File: src/rtl/reset_req_ctrl.sv
// Reset request controller: merges masked reset requests into one stretched, flop-driven
// active-low reset with holdoff, pending re-trigger, and a sticky cause record.
module reset_req_ctrl #(
  parameter int NSRC           = 4,
  parameter int PULSE_CYCLES   = 16,
  parameter int HOLDOFF_CYCLES = 8,
  parameter int CNT_W          = 8
) (
  input  logic            clk_i,
  input  logic            arstn_i,
  input  logic [NSRC-1:0] req_i,
  input  logic [NSRC-1:0] req_mask_i,
  input  logic            cause_clr_i,
  output logic            rstn_o,
  output logic            ack_o,
  output logic            busy_o,
  output logic [NSRC-1:0] cause_o
);

  typedef enum logic [1:0] {
    ST_IDLE    = 2'd0,
    ST_ASSERT  = 2'd1,
    ST_HOLDOFF = 2'd2
  } state_t;

  localparam logic [CNT_W-1:0] PULSE_LAST = CNT_W'(PULSE_CYCLES - 1);
  localparam logic [CNT_W-1:0] HOLD_LAST  = CNT_W'(HOLDOFF_CYCLES - 1);

  state_t          state;
  logic [CNT_W-1:0] cnt;
  logic [NSRC-1:0] pend;
  logic [NSRC-1:0] acc;

  assign acc    = req_i & ~req_mask_i;
  assign busy_o = (state != ST_IDLE);

  // Async reset lands in ASSERT so release produces the power-on stretch with no ack.
  always_ff @(posedge clk_i or negedge arstn_i) begin
    if (!arstn_i) begin
      state   <= ST_ASSERT;
      cnt     <= '0;
      pend    <= '0;
      cause_o <= '0;
      ack_o   <= 1'b0;
      rstn_o  <= 1'b0;
    end else begin
      ack_o <= 1'b0;
      case (state)
        ST_IDLE: begin
          rstn_o <= 1'b1;
          if (|acc) begin
            state   <= ST_ASSERT;
            cnt     <= '0;
            cause_o <= acc;
            ack_o   <= 1'b1;
            rstn_o  <= 1'b0;
          end else if (cause_clr_i) begin
            cause_o <= '0;
          end
        end
        ST_ASSERT: begin
          cause_o <= cause_o | acc;
          if (cnt == PULSE_LAST) begin
            state  <= ST_HOLDOFF;
            cnt    <= '0;
            rstn_o <= 1'b1;
          end else begin
            cnt    <= cnt + CNT_W'(1);
            rstn_o <= 1'b0;
          end
        end
        ST_HOLDOFF: begin
          rstn_o <= 1'b1;
          if (cnt == HOLD_LAST) begin
            pend <= '0;
            cnt  <= '0;
            // Requests gathered during holdoff start a fresh reset with a fresh cause.
            if (|(pend | acc)) begin
              state   <= ST_ASSERT;
              cause_o <= pend | acc;
              ack_o   <= 1'b1;
              rstn_o  <= 1'b0;
            end else begin
              state <= ST_IDLE;
            end
          end else begin
            pend <= pend | acc;
            cnt  <= cnt + CNT_W'(1);
          end
        end
        default: begin
          state  <= ST_ASSERT;
          cnt    <= '0;
          pend   <= '0;
          rstn_o <= 1'b0;
        end
      endcase
    end
  end

endmodule

File: config.mk
export PLATFORM = ihp-sg13g2
export DESIGN_NAME = reset_req_ctrl
export DESIGN_NICKNAME = d
export VERILOG_FILES = /design/src/rtl/reset_req_ctrl.sv
export SDC_FILE = /design/constraint.sdc
export NUM_CORES = 1
export LEC_CHECK = 0
export BUFFER_PORTS_ARGS = -buffer_cell sg13g2_buf_2
export CORE_MARGIN = 17
export CORE_UTILIZATION = 35
export CTS_BUF_LIST = sg13g2_buf_4 sg13g2_buf_8
export CTS_CLUSTER_DIAMETER = 150
export CTS_CLUSTER_SIZE = 4
export DETAILED_ROUTE_END_ITERATION = 7
export PLACE_DENSITY = 0.6
export SLEW_MARGIN = 0
export SYNTH_ARGS = -nofsm -noshare
export SYNTH_HDL_FRONTEND = slang
export SYNTH_SLANG_ARGS = --single-unit
File: constraint.sdc
create_clock -name clk_i -period 0.91 [get_ports clk_i]
set_input_delay 0.182 -clock clk_i [delete_from_list [all_inputs] [get_ports clk_i]]
set_output_delay 0.182 -clock clk_i [all_outputs]
set_load 0.05 [all_outputs]
---- Yosys cells after proc, flatten, opt, wreduce, memory -nomap -nowiden ----
Cells that the tools add are included.
word-level totals
  flip-flop bits (word level) ............. 20
  latch bits .............................. 0
  bits in writable memories ............... 0
  bits in read-only memories .............. 0
  bits of input ports ..................... 11
  output and inout port bits .............. 7
  logic and storage cells ................. 53
  memories ................................ 0
operators by class
  $add $sub $neg .......................... 1
  multipliers ............................. 0
  div/mod/pow operators ................... 0
  magnitude comparators ................... 0
  equal/unequal tests ..................... 9
  shift operators ......................... 0
  muxes and demuxes ....................... 25
  bitwise operators ....................... 4
  reductions and logical operators ........ 8
operators by type and width
  kind                   count
  $mux W8                3
  $pmux W8 S3            1
  $mux W4                5
  $pmux W4 S3            1
  $add A8 B1 Y8 const B  1
  $eq A8 B3 Y1 const B   1
  $eq A8 B4 Y1 const B   1
  $mux W1                8
  $ne A2 B2 Y1 const B   4
  $or A4 B4 Y4           2
  $pmux W4 S2            1
  $reduce_or A4 Y1       2
  $mux W2                3
  $pmux W2 S3            1
  $and A4 B4 Y4          1
  $not A4 Y4             1
  $reduce_and A4 Y1      1
  $ne A3 B3 Y1 const B   1
  $pmux W1 S3            1
  $reduce_and A3 Y1      1
  $reduce_bool A3 Y1     1
  $eq A2 B1 Y1 const B   1
  $eq A2 B2 Y1 const B   1
  $logic_not A2 Y1       1
  3 further kinds        3

---- Depth between registers and ports, before layout ----
Gate-level depths: netlist of the first run.
  word-level depth ........................ 7
  mapped depth ............................ 6
  mapped depth without buffers ............ 4

---- Least setup slack after synthesis of the first run ----
Ideal clock, no wire load.
  kind .................................... register to register
  start point ............................. reg cnt[4]
  end point ............................... reg ack_o
  setup time .............................. 140 ps
  arrival ................................. 851 ps
  path slack .............................. -81 ps
  stages on the path, launching flop included .. 6
  clock period less this slack ............ 991 ps
  cell sequence ........................... dfrbpq_1 buf_8 or4_1 or3_1 buf_4 a221oi_1
between the ends
  word-level cells in the longest chain between the ends .. 3
ends and longest elaborated chain
  element                 line  text
  start, declared         30    logic [CNT_W-1:0] cnt;
  start signal, assigned  68    cnt <= cnt + CNT_W'(1);
  start signal, assigned  88    cnt <= cnt + CNT_W'(1);
  $eq A8 B3 Y1            74    if (cnt == HOLD_LAST) begin
  $mux W1                 74
  $pmux W1 S2             48    case (state)
  end signal, assigned    47    ack_o <= 1'b0;
  end signal, assigned    55    ack_o <= 1'b1;
  end signal, assigned    81    ack_o <= 1'b1;
  end, declared           15    output logic ack_o,
No other way between the ends.
A chain may end at the register's enable or synchronous reset.

---- Worst setup path after layout of the first run ----
  start point ............................. reg cnt[5]
  end point ............................... reg cause_o[3]
between the ends
  word-level cells in the longest chain between the ends .. 3
ends and longest elaborated chain
  element                      line  text
  $eq A8 B3 Y1                 74
  $ne A2 B2 Y1 (no line)       --
  $reduce_and A4 Y1 (no line)  --
  end signal, assigned         62    cause_o <= cause_o | acc;
  end signal, assigned         80    cause_o <= pend | acc;
  end, declared                17    output logic [NSRC-1:0] cause_o
No other way between the ends.

==> key figures, run 1 <==
Outcome
  – Status: finished with violations
  – Violated checks: negative setup slack

Detailed routing
  – DRT antenna net count: 0
  – Via Count: 1095
  – First DRT Iteration DRCs: 37
  – DRT Pass-1 Iters: 4
  – DR DRC count: 0
  – Final wirelength: approximately 4.0 mm
  – Vias/cell: slightly below 6
  – Drt wl/cell: about 22 µm

Clock tree
  – Hold_buf cts: 0
  – CTS H-tree depth: 2
  – Clk root buf: buf_4
  – Sink Count: 20
  – Clock transition at the registers of the reported paths: ~0.04 ns
  – CTS Buf Count: 5
  – Clock latency on the worst-skew pair: ~0.19 ns
  – CTS max path bufs: 2
  – CTS tree: done

Global routing
  – Largest net degree at the start of global routing: 9
  – Total GRT Usage: a little under 5%
  – First-pass GRT wire length: 6.68 mm
  – Initial antenna violation count: 0
  – Vias in the first global route: about 1100
  – Total grt overflow: 0

Synthesis
  – Syn Area/Cell: about 16 µm²
  – Commonest cells post-synth: 20 x dfrbpq_1, 14 x o21ai_1, 12 x nand3_1
  – Cell Area, Synth: around 2000 µm²
  – Library cells used by synthesis: 28
  – Post-synth top area share: between 40% and 50%
  – Synth top area cells: dfrbpq_1 48%, o21ai_1 6.2%, nand4_1 5.9%
  – Post-synth top area cell: dfrbpq_1
  – Most common cell in the netlist: dfrbpq_1
  – Post-synthesis sequential element count: 20
  – Most used DFF post-synth: dfrbpq_1
  – Instance count of the mapped netlist: about 130
  – Post-Syn Nets: approximately 140
  – Syn. warnings: 1
  – Register area share after synthesis: a little under half

Worst setup path
  – Buf/Inv on CP: 1
  – Worst path max stage delay: 0.22 ns
  – Worst Path Arrival: between 1 and 1.5 ns
  – Kind of cell adding the most delay to the critical path: simple AND/OR/NAND/NOR gates
  – Critical Path Sink Type: flop
  – Crit path kind: reg -> reg
  – Worst EP required: 0.98 ns
  – CP Max Fanout: 4
  – CP max-delay cell: or4_1
  – Critical-path cell list: or4_1 -> buf_2 -> nor4_2 -> o21ai_1 -> nand4_1
  – Startpoint Class: flop

Layout
  – Final core occ: 47.5%
  – Filler cells: 340
  – Design area: roughly 2600 µm²
  – Share of cells above drive strength 1: between 20% and 30%
  – Antenna cell count: 0
  – NumNets Final: 197
  – P&R area growth vs syn: 26.5%

Die
  – Row count: 19
  – Initial Util: 37.5%
  – I/O pin count: 18
  – Die Area: 12200 µm²
  – Die Y: around 110 µm
  – Well Taps: 0
  – Die Wd: between 100 and 150 µm
  – Core area: 5450 µm²

Run
  – MaxCap Viol Count: 0

Timing
  – Max Fclk: 1030 MHz
  – Clock Skews: 0.00150 ns
  – Final Cycle Share: 107%
  – Setup ws final: -0.0644 ns
  – Pins over their fanout limit: 0
  – Final hold violations: 0
  – Worst slew margin: around 91%
  – # setup viols final: 12
  – Fin crit period: just under 1 ns
  – RSZ-0062 raised after global routing: yes
  – Hold WS: approximately 0.23 ns
  – Slew @ Worst Pin: roughly 0.21 ns
  – Slew Limit Fails: 0

Power
  – Worst VDD drop: 6.24 mV
  – Leak Pwr: 0.190 µW
  – P per Cell Area: 631 nW/µm²

Place
  – Detailed placement HPWL: 3.01 mm
  – Port Buffers: 17
  – Global placer's final weighted congestion: about 0.54
  – Post-place instance area: ~2400 µm²

Min path
  – Worst hold path type: in -> async
stage by stage:
stage	power (µW)	setup slack, ns	instances	setup TNS [ns]
6_report	1630	-0.0644	187	-0.370
5_1_grt	1700	-0.149	187	-1.65
4_1_cts	1640	-0.0606	180	-0.402
3_5_place_dp	1230	-0.0979	168	-1.08
3_3_place_gp	1230	-0.0702	168	-0.722
2_1_floorplan	1190	-0.0239	128	-0.119
worst paths after layout:
check                                     from                endpoint  slack (ns)  cells past startpoint
min in group clk_i               req_mask_i[3]     pend[3]$_DFFE_PN0N_        0.31                      5
setup / recovery            cnt[5]$_DFFE_PN0P_  cause_o[3]$_DFFE_PN0P_       -0.06                      5
hold / removal                         arstn_i     pend[0]$_DFFE_PN0N_        0.23                      1
setup reg to reg            cnt[5]$_DFFE_PN0P_  cause_o[3]$_DFFE_PN0P_       -0.06                      5
hold reg to reg            pend[3]$_DFFE_PN0N_     pend[3]$_DFFE_PN0N_        0.32                      2
max in group asynchronous              arstn_i        rstn_o$_DFF_PN0_        0.47                      2
layout by cell type (no fill, tap or decap):
| cell | synthesis | final |
|---|---|---|
| nand3_1 | 12 | 12 |
| nand4_1 | 11 | 11 |
| nor4_1 | 3 | 1 |
| nor2b_1 | 6 | 6 |
| xnor2_1 | 1 | 1 |
| o21ai_1 | 14 | 14 |
| dfrbpq_2 | 0 | 4 |
| a221oi_1 | 1 | 1 |
| nand2b_2 | 0 | 1 |
| buf_8 | 1 | 1 |
| dfrbpq_1 | 20 | 16 |
| nor2_1 | 5 | 4 |
| buf_2 | 3 | 25 |
| buf_1 | 2 | 31 |
| nand2_1 | 11 | 11 |
| xor2_1 | 2 | 2 |
| nor3_1 | 2 | 2 |
| a21oi_1 | 4 | 4 |
| inv_1 | 7 | 9 |
| and4_2 | 0 | 1 |
| nand2b_1 | 4 | 3 |
| a21o_1 | 7 | 7 |
| a22oi_1 | 3 | 3 |
| nor4_2 | 2 | 4 |
| nor2_2 | 1 | 2 |
| or3_2 | 0 | 1 |
| inv_2 | 0 | 1 |
| and2_1 | 1 | 1 |
| or4_1 | 1 | 1 |
| buf_4 | 1 | 6 |
| nand3b_1 | 1 | 1 |
worst register-to-register path: cells and delay by family (launching register included):
kind	cells	stage delay, ns
simple gates	3	0.45
compound gates	1	0.13
buf+inv	1	0.09
flops	1	0.18
logic make-up (layout without fill, tap and decap cells):
| group | after synthesis | count (layout) | synth area share, % |
|---|---|---|---|
| compound gates | 29 | 29 | 14.6 |
| xor+xnor | 3 | 3 | 2.13 |
| flops | 20 | 20 | 47.9 |
| buf+inv | 14 | 73 | 5.77 |
| simple gates | 62 | 62 | 29.5 |
registers in the layout (all words and copies together), names as in the netlist:
name,cells
ack_o,1
cause_o,4
cnt,8
pend,4
rstn_o,1
state,2
routing by layer:
| layer | GRT usage (%) | wire, µm | part of all wire [%] | vias to the layer above |
|---|---|---|---|---|
| Metal5 | 0 | 0 | 0 | - |
| Metal4 | 0 | 81 | 2.0 | 0 |
| Metal3 | 7.98 | 1840 | 46 | 17 |
| Metal2 | 12.1 | 2110 | 52 | 484 |
| Metal1 | - | - | - | 594 |
repair_timing:
action / 4_1_cts / 5_1_grt
gates resized for setup: 8 / 6
hold endpoints to repair: 0 / 0
setup endpoints to repair: 16 / 21
cloned: 0 / 0
pin swaps: 10 / 6
setup buffers: 4 / 8
layout make-up:
cell class / count / area [µm²] / area share (%)
flip-flops and latches: 20 / 987 / 38.1
multi-input cells: 94 / 982 / 37.9
repair buffers: 58 / 490 / 18.9
clock buffers: 5 / 72.6 / 2.81
inverters: 7 / 39.9 / 1.54
clock inverters: 3 / 16.3 / 0.631
power by group:
part | internal (µW) | switching [µW]
Combinational | 32.7 | 38.1
Clock | 212 | 200
Sequential | 1150 | 0
Total | 1400 | 238
No activity file was read; power rests on OpenSTA's default activity.
==> run 2, diff against run 1 <==
Settings changed: ABC_AREA from default to 1, RECOVER_POWER from default to 100, SETUP_SLACK_MARGIN from default to 0.5.
==> run 2 against run 1 <==
The flow still finishes with violations (negative setup slack); sequential share of layout area fell by 5.5 points; non-clock buffer count rose by 33; final area rose by 18%; synthesized cell count rose by 14%; first-iteration DRC count rose by 38%; critical endpoint is now cnt[4]$_DFFE_PN0P_; highest routed layer unchanged.
==> key figures, run 2 <==
Timing
  – RSZ-0062 raised after global routing: yes (unchanged)
  – Pins over their fanout limit: 0 (unchanged)
  – Final Cycle Share: 111% (was 107%)
  – Setup ws final: -0.0980 ns (was -0.0644 ns)
  – Worst slew margin: 91.1% (was 91.4%)
  – Clock Skews: 0.00368 ns (was 0.00150 ns)
  – Setup_tns: -0.732 ns (was -0.370 ns)
  – Final hold violations: 0 (unchanged)
  – Hold WS: 0.294 ns (was 0.234 ns)
  – Slew @ Worst Pin: 0.224 ns (was 0.215 ns)
  – Fin crit period: 1.01 ns (was 0.974 ns)
  – Slew Limit Fails: 0 (unchanged)
  – Max Fclk: 992 MHz (was 1030 MHz)
  – # setup viols final: 13 (was 12)

Detailed routing
  – DRT antenna net count: 0 (unchanged)
  – DRT Pass-1 Iters: 4 (unchanged)
  – Via Count: 1229 (was 1095)
  – DR DRC count: 0 (unchanged)
  – First DRT Iteration DRCs: 51 (was 37)
  – Drt wl/cell: 18.1 µm (was 21.6 µm)
  – Final wirelength: 4.42 mm (was 4.03 mm)
  – Vias/cell: 5.04 (was 5.86)

Worst setup path
  – Crit path kind: reg -> reg (unchanged)
  – R2R Path End: cnt[4]$_DFFE_PN0P_ (was cause_o[3]$_DFFE_PN0P_)
  – CP Max Fanout: 3 (was 4)
  – R2R Path Start: cnt[1]$_DFFE_PN0P_ (was cnt[5]$_DFFE_PN0P_)
  – Worst EP required: 0.98 ns (about the same)
  – Worst Path Arrival: 1.08 ns (was 1.04 ns)
  – Critical Path Sink Type: flop (unchanged)
  – Startpoint Class: flop (unchanged)
  – R2R depth: 10 (was 5)
  – R2R setup slack: -0.1 ns (was -0.06 ns)

Synthesis
  – Instance count of the mapped netlist: 146 (was 128)
  – Most used DFF post-synth: dfrbpq_1 (unchanged)
  – Register area share after synthesis: 49.5% (was 47.9%)
  – Post-synth top area cell: dfrbpq_1 (unchanged)
  – Syn Area/Cell: 13.6 µm² (was 16.0 µm²)
  – Library cells used by synthesis: 15 (was 28)
  – Cell Area, Synth: 1980 µm² (was 2040 µm²)
  – Synth top area cells: dfrbpq_1 49%, nand2_1 13%, o21ai_1 6.4% (was dfrbpq_1 48%, o21ai_1 6.2%, nand4_1 5.9%)
  – Commonest cells post-synth: 35 x nand2_1, 21 x inv_1, 20 x dfrbpq_1 (was 20 x dfrbpq_1, 14 x o21ai_1, 12 x nand3_1)
  – Post-synth top area share: 49.5% (was 47.9%)
  – Post-synthesis sequential element count: 20 (unchanged)
  – Post-Syn Nets: 157 (was 139)
  – Syn. warnings: 1 (unchanged)
  – Most common cell in the netlist: nand2_1 (was dfrbpq_1)

Clock tree
  – Clock latency on the worst-skew pair: 0.19 ns (about the same)
  – Clk root buf: buf_4 (unchanged)
  – CTS tree: done (unchanged)
  – CTS max path bufs: 2 (unchanged)
  – CTS H-tree depth: 2 (unchanged)
  – Hold_buf cts: 0 (unchanged)
  – CTS Buf Count: 5 (unchanged)
  – Clock transition at the registers of the reported paths: 0.04 ns (about the same)
  – Sink Count: 20 (unchanged)

Outcome
  – Violated checks: negative setup slack (unchanged)
  – Status: finished with violations (unchanged)

Place
  – Global placer's final weighted congestion: 0.469 (was 0.539)
  – Post-place instance area: 2510 µm² (was 2360 µm²)
  – Placed Instances: 203 (was 168)
  – Detailed placement HPWL: 3.17 mm (was 3.01 mm)
  – Port Buffers: 17 (unchanged)
  – Placement Setup Slack: -0.135 ns (was -0.0979 ns)

Die
  – Well Taps: 0 (unchanged)
  – I/O pin count: 18 (unchanged)
  – Die Y: 109 µm (was 110 µm)
  – Core area: 5380 µm² (was 5450 µm²)
  – Die Area: 11900 µm² (was 12200 µm²)
  – Initial Util: 36.8% (was 37.5%)
  – Die Wd: 109 µm (was 110 µm)
  – Row count: 19 (unchanged)

Layout
  – Fin cells: 244 (was 187)
  – Largest registers: cnt: 8 flops, cause_o: 4 flops, pend: 4 flops (unchanged)
  – Commonest non-fill, non-tap cells in the layout: 68 x buf_1, 20 x nand2_1, 18 x nand2_2 (was 31 x buf_1, 25 x buf_2, 16 x dfrbpq_1)
  – Biggest register: cnt (unchanged)
  – Design area: 3060 µm² (was 2590 µm²)
  – Largest register FFs: 8 (unchanged)
  – NumNets Final: 254 (was 197)
  – Share of cells above drive strength 1: 33.6% (was 24.6%)
  – P&R area growth vs syn: 54.4% (was 26.5%)
  – Filler cells: 306 (was 340)
  – Antenna cell count: 0 (unchanged)
  – Commonest non-fill, non-tap cell in the layout: buf_1 (unchanged)

Global routing
  – Total grt overflow: 0 (unchanged)
  – Vias in the first global route: 1246 (was 1137)
  – Metal3 Use GR: 8.11% (was 7.98%)
  – First-pass GRT wire length: 7.46 mm (was 6.68 mm)
  – Largest net degree at the start of global routing: 9 (unchanged)
  – Initial antenna violation count: 0 (unchanged)
  – Gr busiest metal: Metal2 (unchanged)
  – Metal4 Use GR: 0.281% (was 0%)
  – Total GRT Usage: 5.55% (was 4.90%)
  – GRT Metal2 Usage: 14.8% (was 12.1%)

Min path
  – Worst hold path type: in -> async (unchanged)

Power
  – Leak Pwr: 0.166 µW (was 0.190 µW)
  – P per Cell Area: 1230 nW/µm² (was 631 nW/µm²)
  – Worst VDD drop: 8.53 mV (was 6.24 mV)

Run
  – MaxCap Viol Count: 0 (unchanged)
run 2: changes by cell type after synthesis, sizes merged, moves of 2 or more:
cell   delta
nand2    +27
nor2     +17
inv      +15
nand4     -9
a21o      -7
buf       -6
nor2b     -5
nor4      -5
a21oi     +4
a22oi     -3
nor3      -2
xor2      -2
run 2: layer usage:
metal / routed length (µm) / share of wire (%)
Metal2: 2470 / 56
Metal3: 1760 / 40
Metal4: 186 / 4.2
Metal5: 0 / 0
run 2: power breakdown:
group	switching, µW	internal, µW
Clock	201	212
Sequential	116	1670
Combinational	827	748
Total	1140	2630
run 2: final cells by class:
cell class / instances / area, µm² / share of cell area, %
clock buffers: 5 / 72.6 / 2.37
clock inverters: 3 / 16.3 / 0.534
inverters: 22 / 151 / 4.93
multi-input cells: 103 / 969 / 31.7
flip-flops and latches: 20 / 998 / 32.6
repair buffers: 91 / 851 / 27.8
run 2: worst max-delay path by stage:
stage                                   endpoint               start  depth (start not counted)  slack, ns
after floorplan           cause_o[0]$_DFFE_PN0P_  cnt[0]$_DFFE_PN0P_                          9       0.01
after global placement    cause_o[3]$_DFFE_PN0P_       req_mask_i[3]                         11      -0.10
after detailed placement  cause_o[2]$_DFFE_PN0P_       req_mask_i[3]                         11      -0.14
after CTS                 cause_o[1]$_DFFE_PN0P_  cnt[1]$_DFFE_PN0P_                          9      -0.04
after global routing      cause_o[3]$_DFFE_PN0P_  cnt[1]$_DFFE_PN0P_                          9      -0.17
final                         cnt[4]$_DFFE_PN0P_  cnt[1]$_DFFE_PN0P_                         10       -0.1
run 2: stage by stage:
| stage | total power, µW | utilization (%) |
|---|---|---|
| CTS | 3700 | 55.5 |
| floorplan | 2520 | - |
| detailed placement | 2950 | 46.7 |
| global placement | 2900 | 46.7 |
| global route | 4030 | 56.8 |
| finish | 3770 | 56.8 |
run 2: kinds of logic (layout without fill, tap and decap cells):
logic type	count (synthesis)	in the layout	share of synthesized area, %
buf+inv	23	121	6.51
xor+xnor	2	2	1.47
compound gates	22	22	10.1
simple gates	79	79	32.4
flops	20	20	49.5
run 2: timing repair:
item	4_1_cts	5_1_grt
gates resized for setup	35	11
pin swaps	11	17
setup buffers	25	8
setup endpoints to repair	42	27
run 2: worst max-delay path, cell delays in order (launching register included):
cell and delay [ns]:
dfrbpq_2 0.19, nand2_2 0.06, nor2_2 0.10, buf_1 0.10, nand2_2 0.06, buf_1 0.07, buf_1 0.07, nor2_2 0.07
o21ai_1 0.08, nand2_1 0.04, o21ai_1 0.05
==> run 3, diff against run 2 <==
Settings changed: CORE_ASPECT_RATIO from default to 1.2.
==> run 3 against run 2 <==
The flow still finishes with violations (negative setup slack); first-iteration DRC count grew 3.9%; non-clock buffer count down 17; final area fell by 4.8%; worst hold slack got worse by 0.031 ns; maximum frequency increased by 7.8%; core utilization decreased by 3.1 points; largest cell class unchanged; worst setup slack gained 0.073 ns; largest power group unchanged; total power fell by 3.6%; global-route usage down 0.79 points; clock power up 1%.
==> key figures, run 3 (synthesis gave the netlist of run 2 again) <==
Global routing
  – Vias in the first global route: 1108 (was 1246)
  – Largest net degree at the start of global routing: 9 (unchanged)
  – Initial antenna violation count: 0 (unchanged)
  – Total GRT Usage: 4.76% (was 5.55%)
  – First-pass GRT wire length: 6.29 mm (was 7.46 mm)
  – Total grt overflow: 0 (unchanged)

Detailed routing
  – WL Metal3: 1.52 mm (was 1.76 mm)
  – DR WL Metal4: 76 µm (was 186 µm)
  – WL Metal2: 2.39 mm (was 2.47 mm)
  – First DRT Iteration DRCs: 53 (was 51)
  – Vias/cell: 4.93 (was 5.04)
  – Via Count: 1120 (was 1229)
  – Final wirelength: 3.98 mm (was 4.42 mm)
  – Drt wl/cell: 17.5 µm (was 18.1 µm)
  – DRT Pass-1 Iters: 4 (unchanged)
  – DRT antenna net count: 0 (unchanged)
  – DR DRC count: 0 (unchanged)

Clock tree
  – CTS tree: done (unchanged)
  – Clock latency on the worst-skew pair: 0.19 ns (about the same)
  – Clock transition at the registers of the reported paths: 0.04 ns (about the same)
  – CTS max path bufs: 2 (unchanged)
  – CTS H-tree depth: 2 (unchanged)
  – Clk root buf: buf_4 (unchanged)
  – Sink Count: 20 (unchanged)
  – CTS Buf Count: 5 (unchanged)

Worst setup path
  – R2R Path End: cnt[3]$_DFFE_PN0P_ (was cnt[4]$_DFFE_PN0P_)
  – R2R setup slack: -0.02 ns (was -0.1 ns)
  – Worst Path Arrival: 1.01 ns (was 1.08 ns)
  – CP Max Fanout: 4 (was 3)
  – R2R Path Start: cnt[0]$_DFFE_PN0P_ (was cnt[1]$_DFFE_PN0P_)
  – R2R depth: 9 (was 10)
  – Worst EP required: 0.98 ns (about the same)
  – Startpoint Class: flop (unchanged)
  – Crit path kind: reg -> reg (unchanged)
  – Critical Path Sink Type: flop (unchanged)

Timing
  – Final Cycle Share: 103% (was 111%)
  – Slew @ Worst Pin: 0.227 ns (was 0.224 ns)
  – # setup viols final: 4 (was 13)
  – Final hold violations: 0 (unchanged)
  – Setup ws final: -0.0249 ns (was -0.0980 ns)
  – Clock Skews: 0.00251 ns (was 0.00368 ns)
  – RSZ-0062 raised after global routing: yes (unchanged)
  – Slew Limit Fails: 0 (unchanged)
  – Worst slew margin: 90.9% (was 91.1%)
  – Fin crit period: 0.935 ns (was 1.01 ns)
  – Max Fclk: 1070 MHz (was 992 MHz)
  – Pins over their fanout limit: 0 (unchanged)

Outcome
  – Violated checks: negative setup slack (unchanged)
  – Status: finished with violations (unchanged)

Place
  – Placed Instances: 201 (was 203)
  – Placement Setup Slack: -0.100 ns (was -0.135 ns)
  – Port Buffers: 17 (unchanged)
  – Detailed placement HPWL: 2.98 mm (was 3.17 mm)
  – Global placer's final weighted congestion: 0.448 (was 0.469)

Die
  – Well Taps: 0 (unchanged)
  – Die Y: 116 µm (was 109 µm)
  – Die Wd: 103 µm (was 109 µm)
  – Core area: 5410 µm² (was 5380 µm²)
  – Die Area: 11900 µm² (about the same)
  – Row count: 21 (was 19)
  – Initial Util: 36.6% (was 36.8%)
  – I/O pin count: 18 (unchanged)

Power
  – P per Cell Area: 1250 nW/µm² (was 1230 nW/µm²)
  – Worst VDD drop: 15.5 mV (was 8.53 mV)
  – Leak Pwr: 0.173 µW (was 0.166 µW)
  – Overall Power: 3640 µW (was 3770 µW)

Min path
  – Worst hold path type: in -> async (unchanged)

Layout
  – Share of cells above drive strength 1: 32.6% (was 33.6%)
  – Fin cells: 227 (was 244)
  – P&R area growth vs syn: 47.0% (was 54.4%)
  – Antenna cell count: 0 (unchanged)
  – Commonest non-fill, non-tap cell in the layout: buf_1 (unchanged)
  – Commonest non-fill, non-tap cells in the layout: 48 x buf_1, 29 x nand2_1, 16 x inv_1 (was 68 x buf_1, 20 x nand2_1, 18 x nand2_2)
  – Largest register FFs: 8 (unchanged)
  – Largest registers: cnt: 8 flops, cause_o: 4 flops, pend: 4 flops (unchanged)
  – Biggest register: cnt (unchanged)
  – NumNets Final: 237 (was 254)
  – Filler cells: 319 (was 306)

Run
  – MaxCap Viol Count: 0 (unchanged)
-- run 3: worst max path at each step --
stage | startpoint | to
3_5_place_dp | req_mask_i[3] | cause_o[0]$_DFFE_PN0P_
4_1_cts | cnt[0]$_DFFE_PN0P_ | cause_o[3]$_DFFE_PN0P_
3_3_place_gp | req_mask_i[0] | cause_o[0]$_DFFE_PN0P_
5_1_grt | cnt[0]$_DFFE_PN0P_ | cause_o[0]$_DFFE_PN0P_
6_report | cnt[0]$_DFFE_PN0P_ | cnt[3]$_DFFE_PN0P_
2_1_floorplan | cnt[0]$_DFFE_PN0P_ | cause_o[0]$_DFFE_PN0P_
-- run 3: per-stage QoR --
stage	area, µm²	hold WS [ns]	setup TNS [ns]	utilization (%)
2_1_floorplan	2050	0.265	0	-
3_3_place_gp	2490	0.285	-0.369	46.1
3_5_place_dp	2490	0.283	-0.552	46.1
4_1_cts	2810	0.208	0	51.9
5_1_grt	2910	0.264	-1.28	53.8
6_report	2910	0.263	-0.0461	53.8
-- run 3: layout make-up --
cell class / instances / area [µm²] / area share [%]
clock inverter: 3 / 16.3 / 0.561
sequential: 20 / 994 / 34.2
multi-input combinational: 103 / 936 / 32.2
timing repair buffer: 74 / 740 / 25.4
inverter: 22 / 151 / 5.17
clock buffer: 5 / 72.6 / 2.49
-- run 3: power by group --
| group | internal (µW) | switching (µW) |
|---|---|---|
| sequential | 1660 | 111 |
| combinational | 694 | 750 |
| clock | 212 | 206 |
-- run 3: layer usage --
| layer | global-route usage, % | vias to the layer above | part of all wire [%] |
|---|---|---|---|
| Metal1 | - | 640 | - |
| Metal2 | 12.9 | 465 | 60 |
| Metal3 | 6.92 | 15 | 38 |
| Metal4 | 0 | 0 | 1.9 |
| Metal5 | 0 | - | 0 |
-- run 3: critical path: stages (launching register included) --
cell	delay [ns]
dfrbpq_2	0.19
nand2_2	0.06
nor2_2	0.09
inv_2	0.05
nor2_2	0.07
nor2_2	0.06
buf_1	0.08
buf_8	0.08
o21ai_1	0.08
o21ai_1	0.06
-- run 3: repair_timing --
action | CTS | global route
endpoints found under the setup margin | 35 | 35
cloned | 0 | 0
hold buffers | 0 | 0
resized for setup | 25 | 14
pin swaps | 8 | 7
setup buffers | 11 | 7
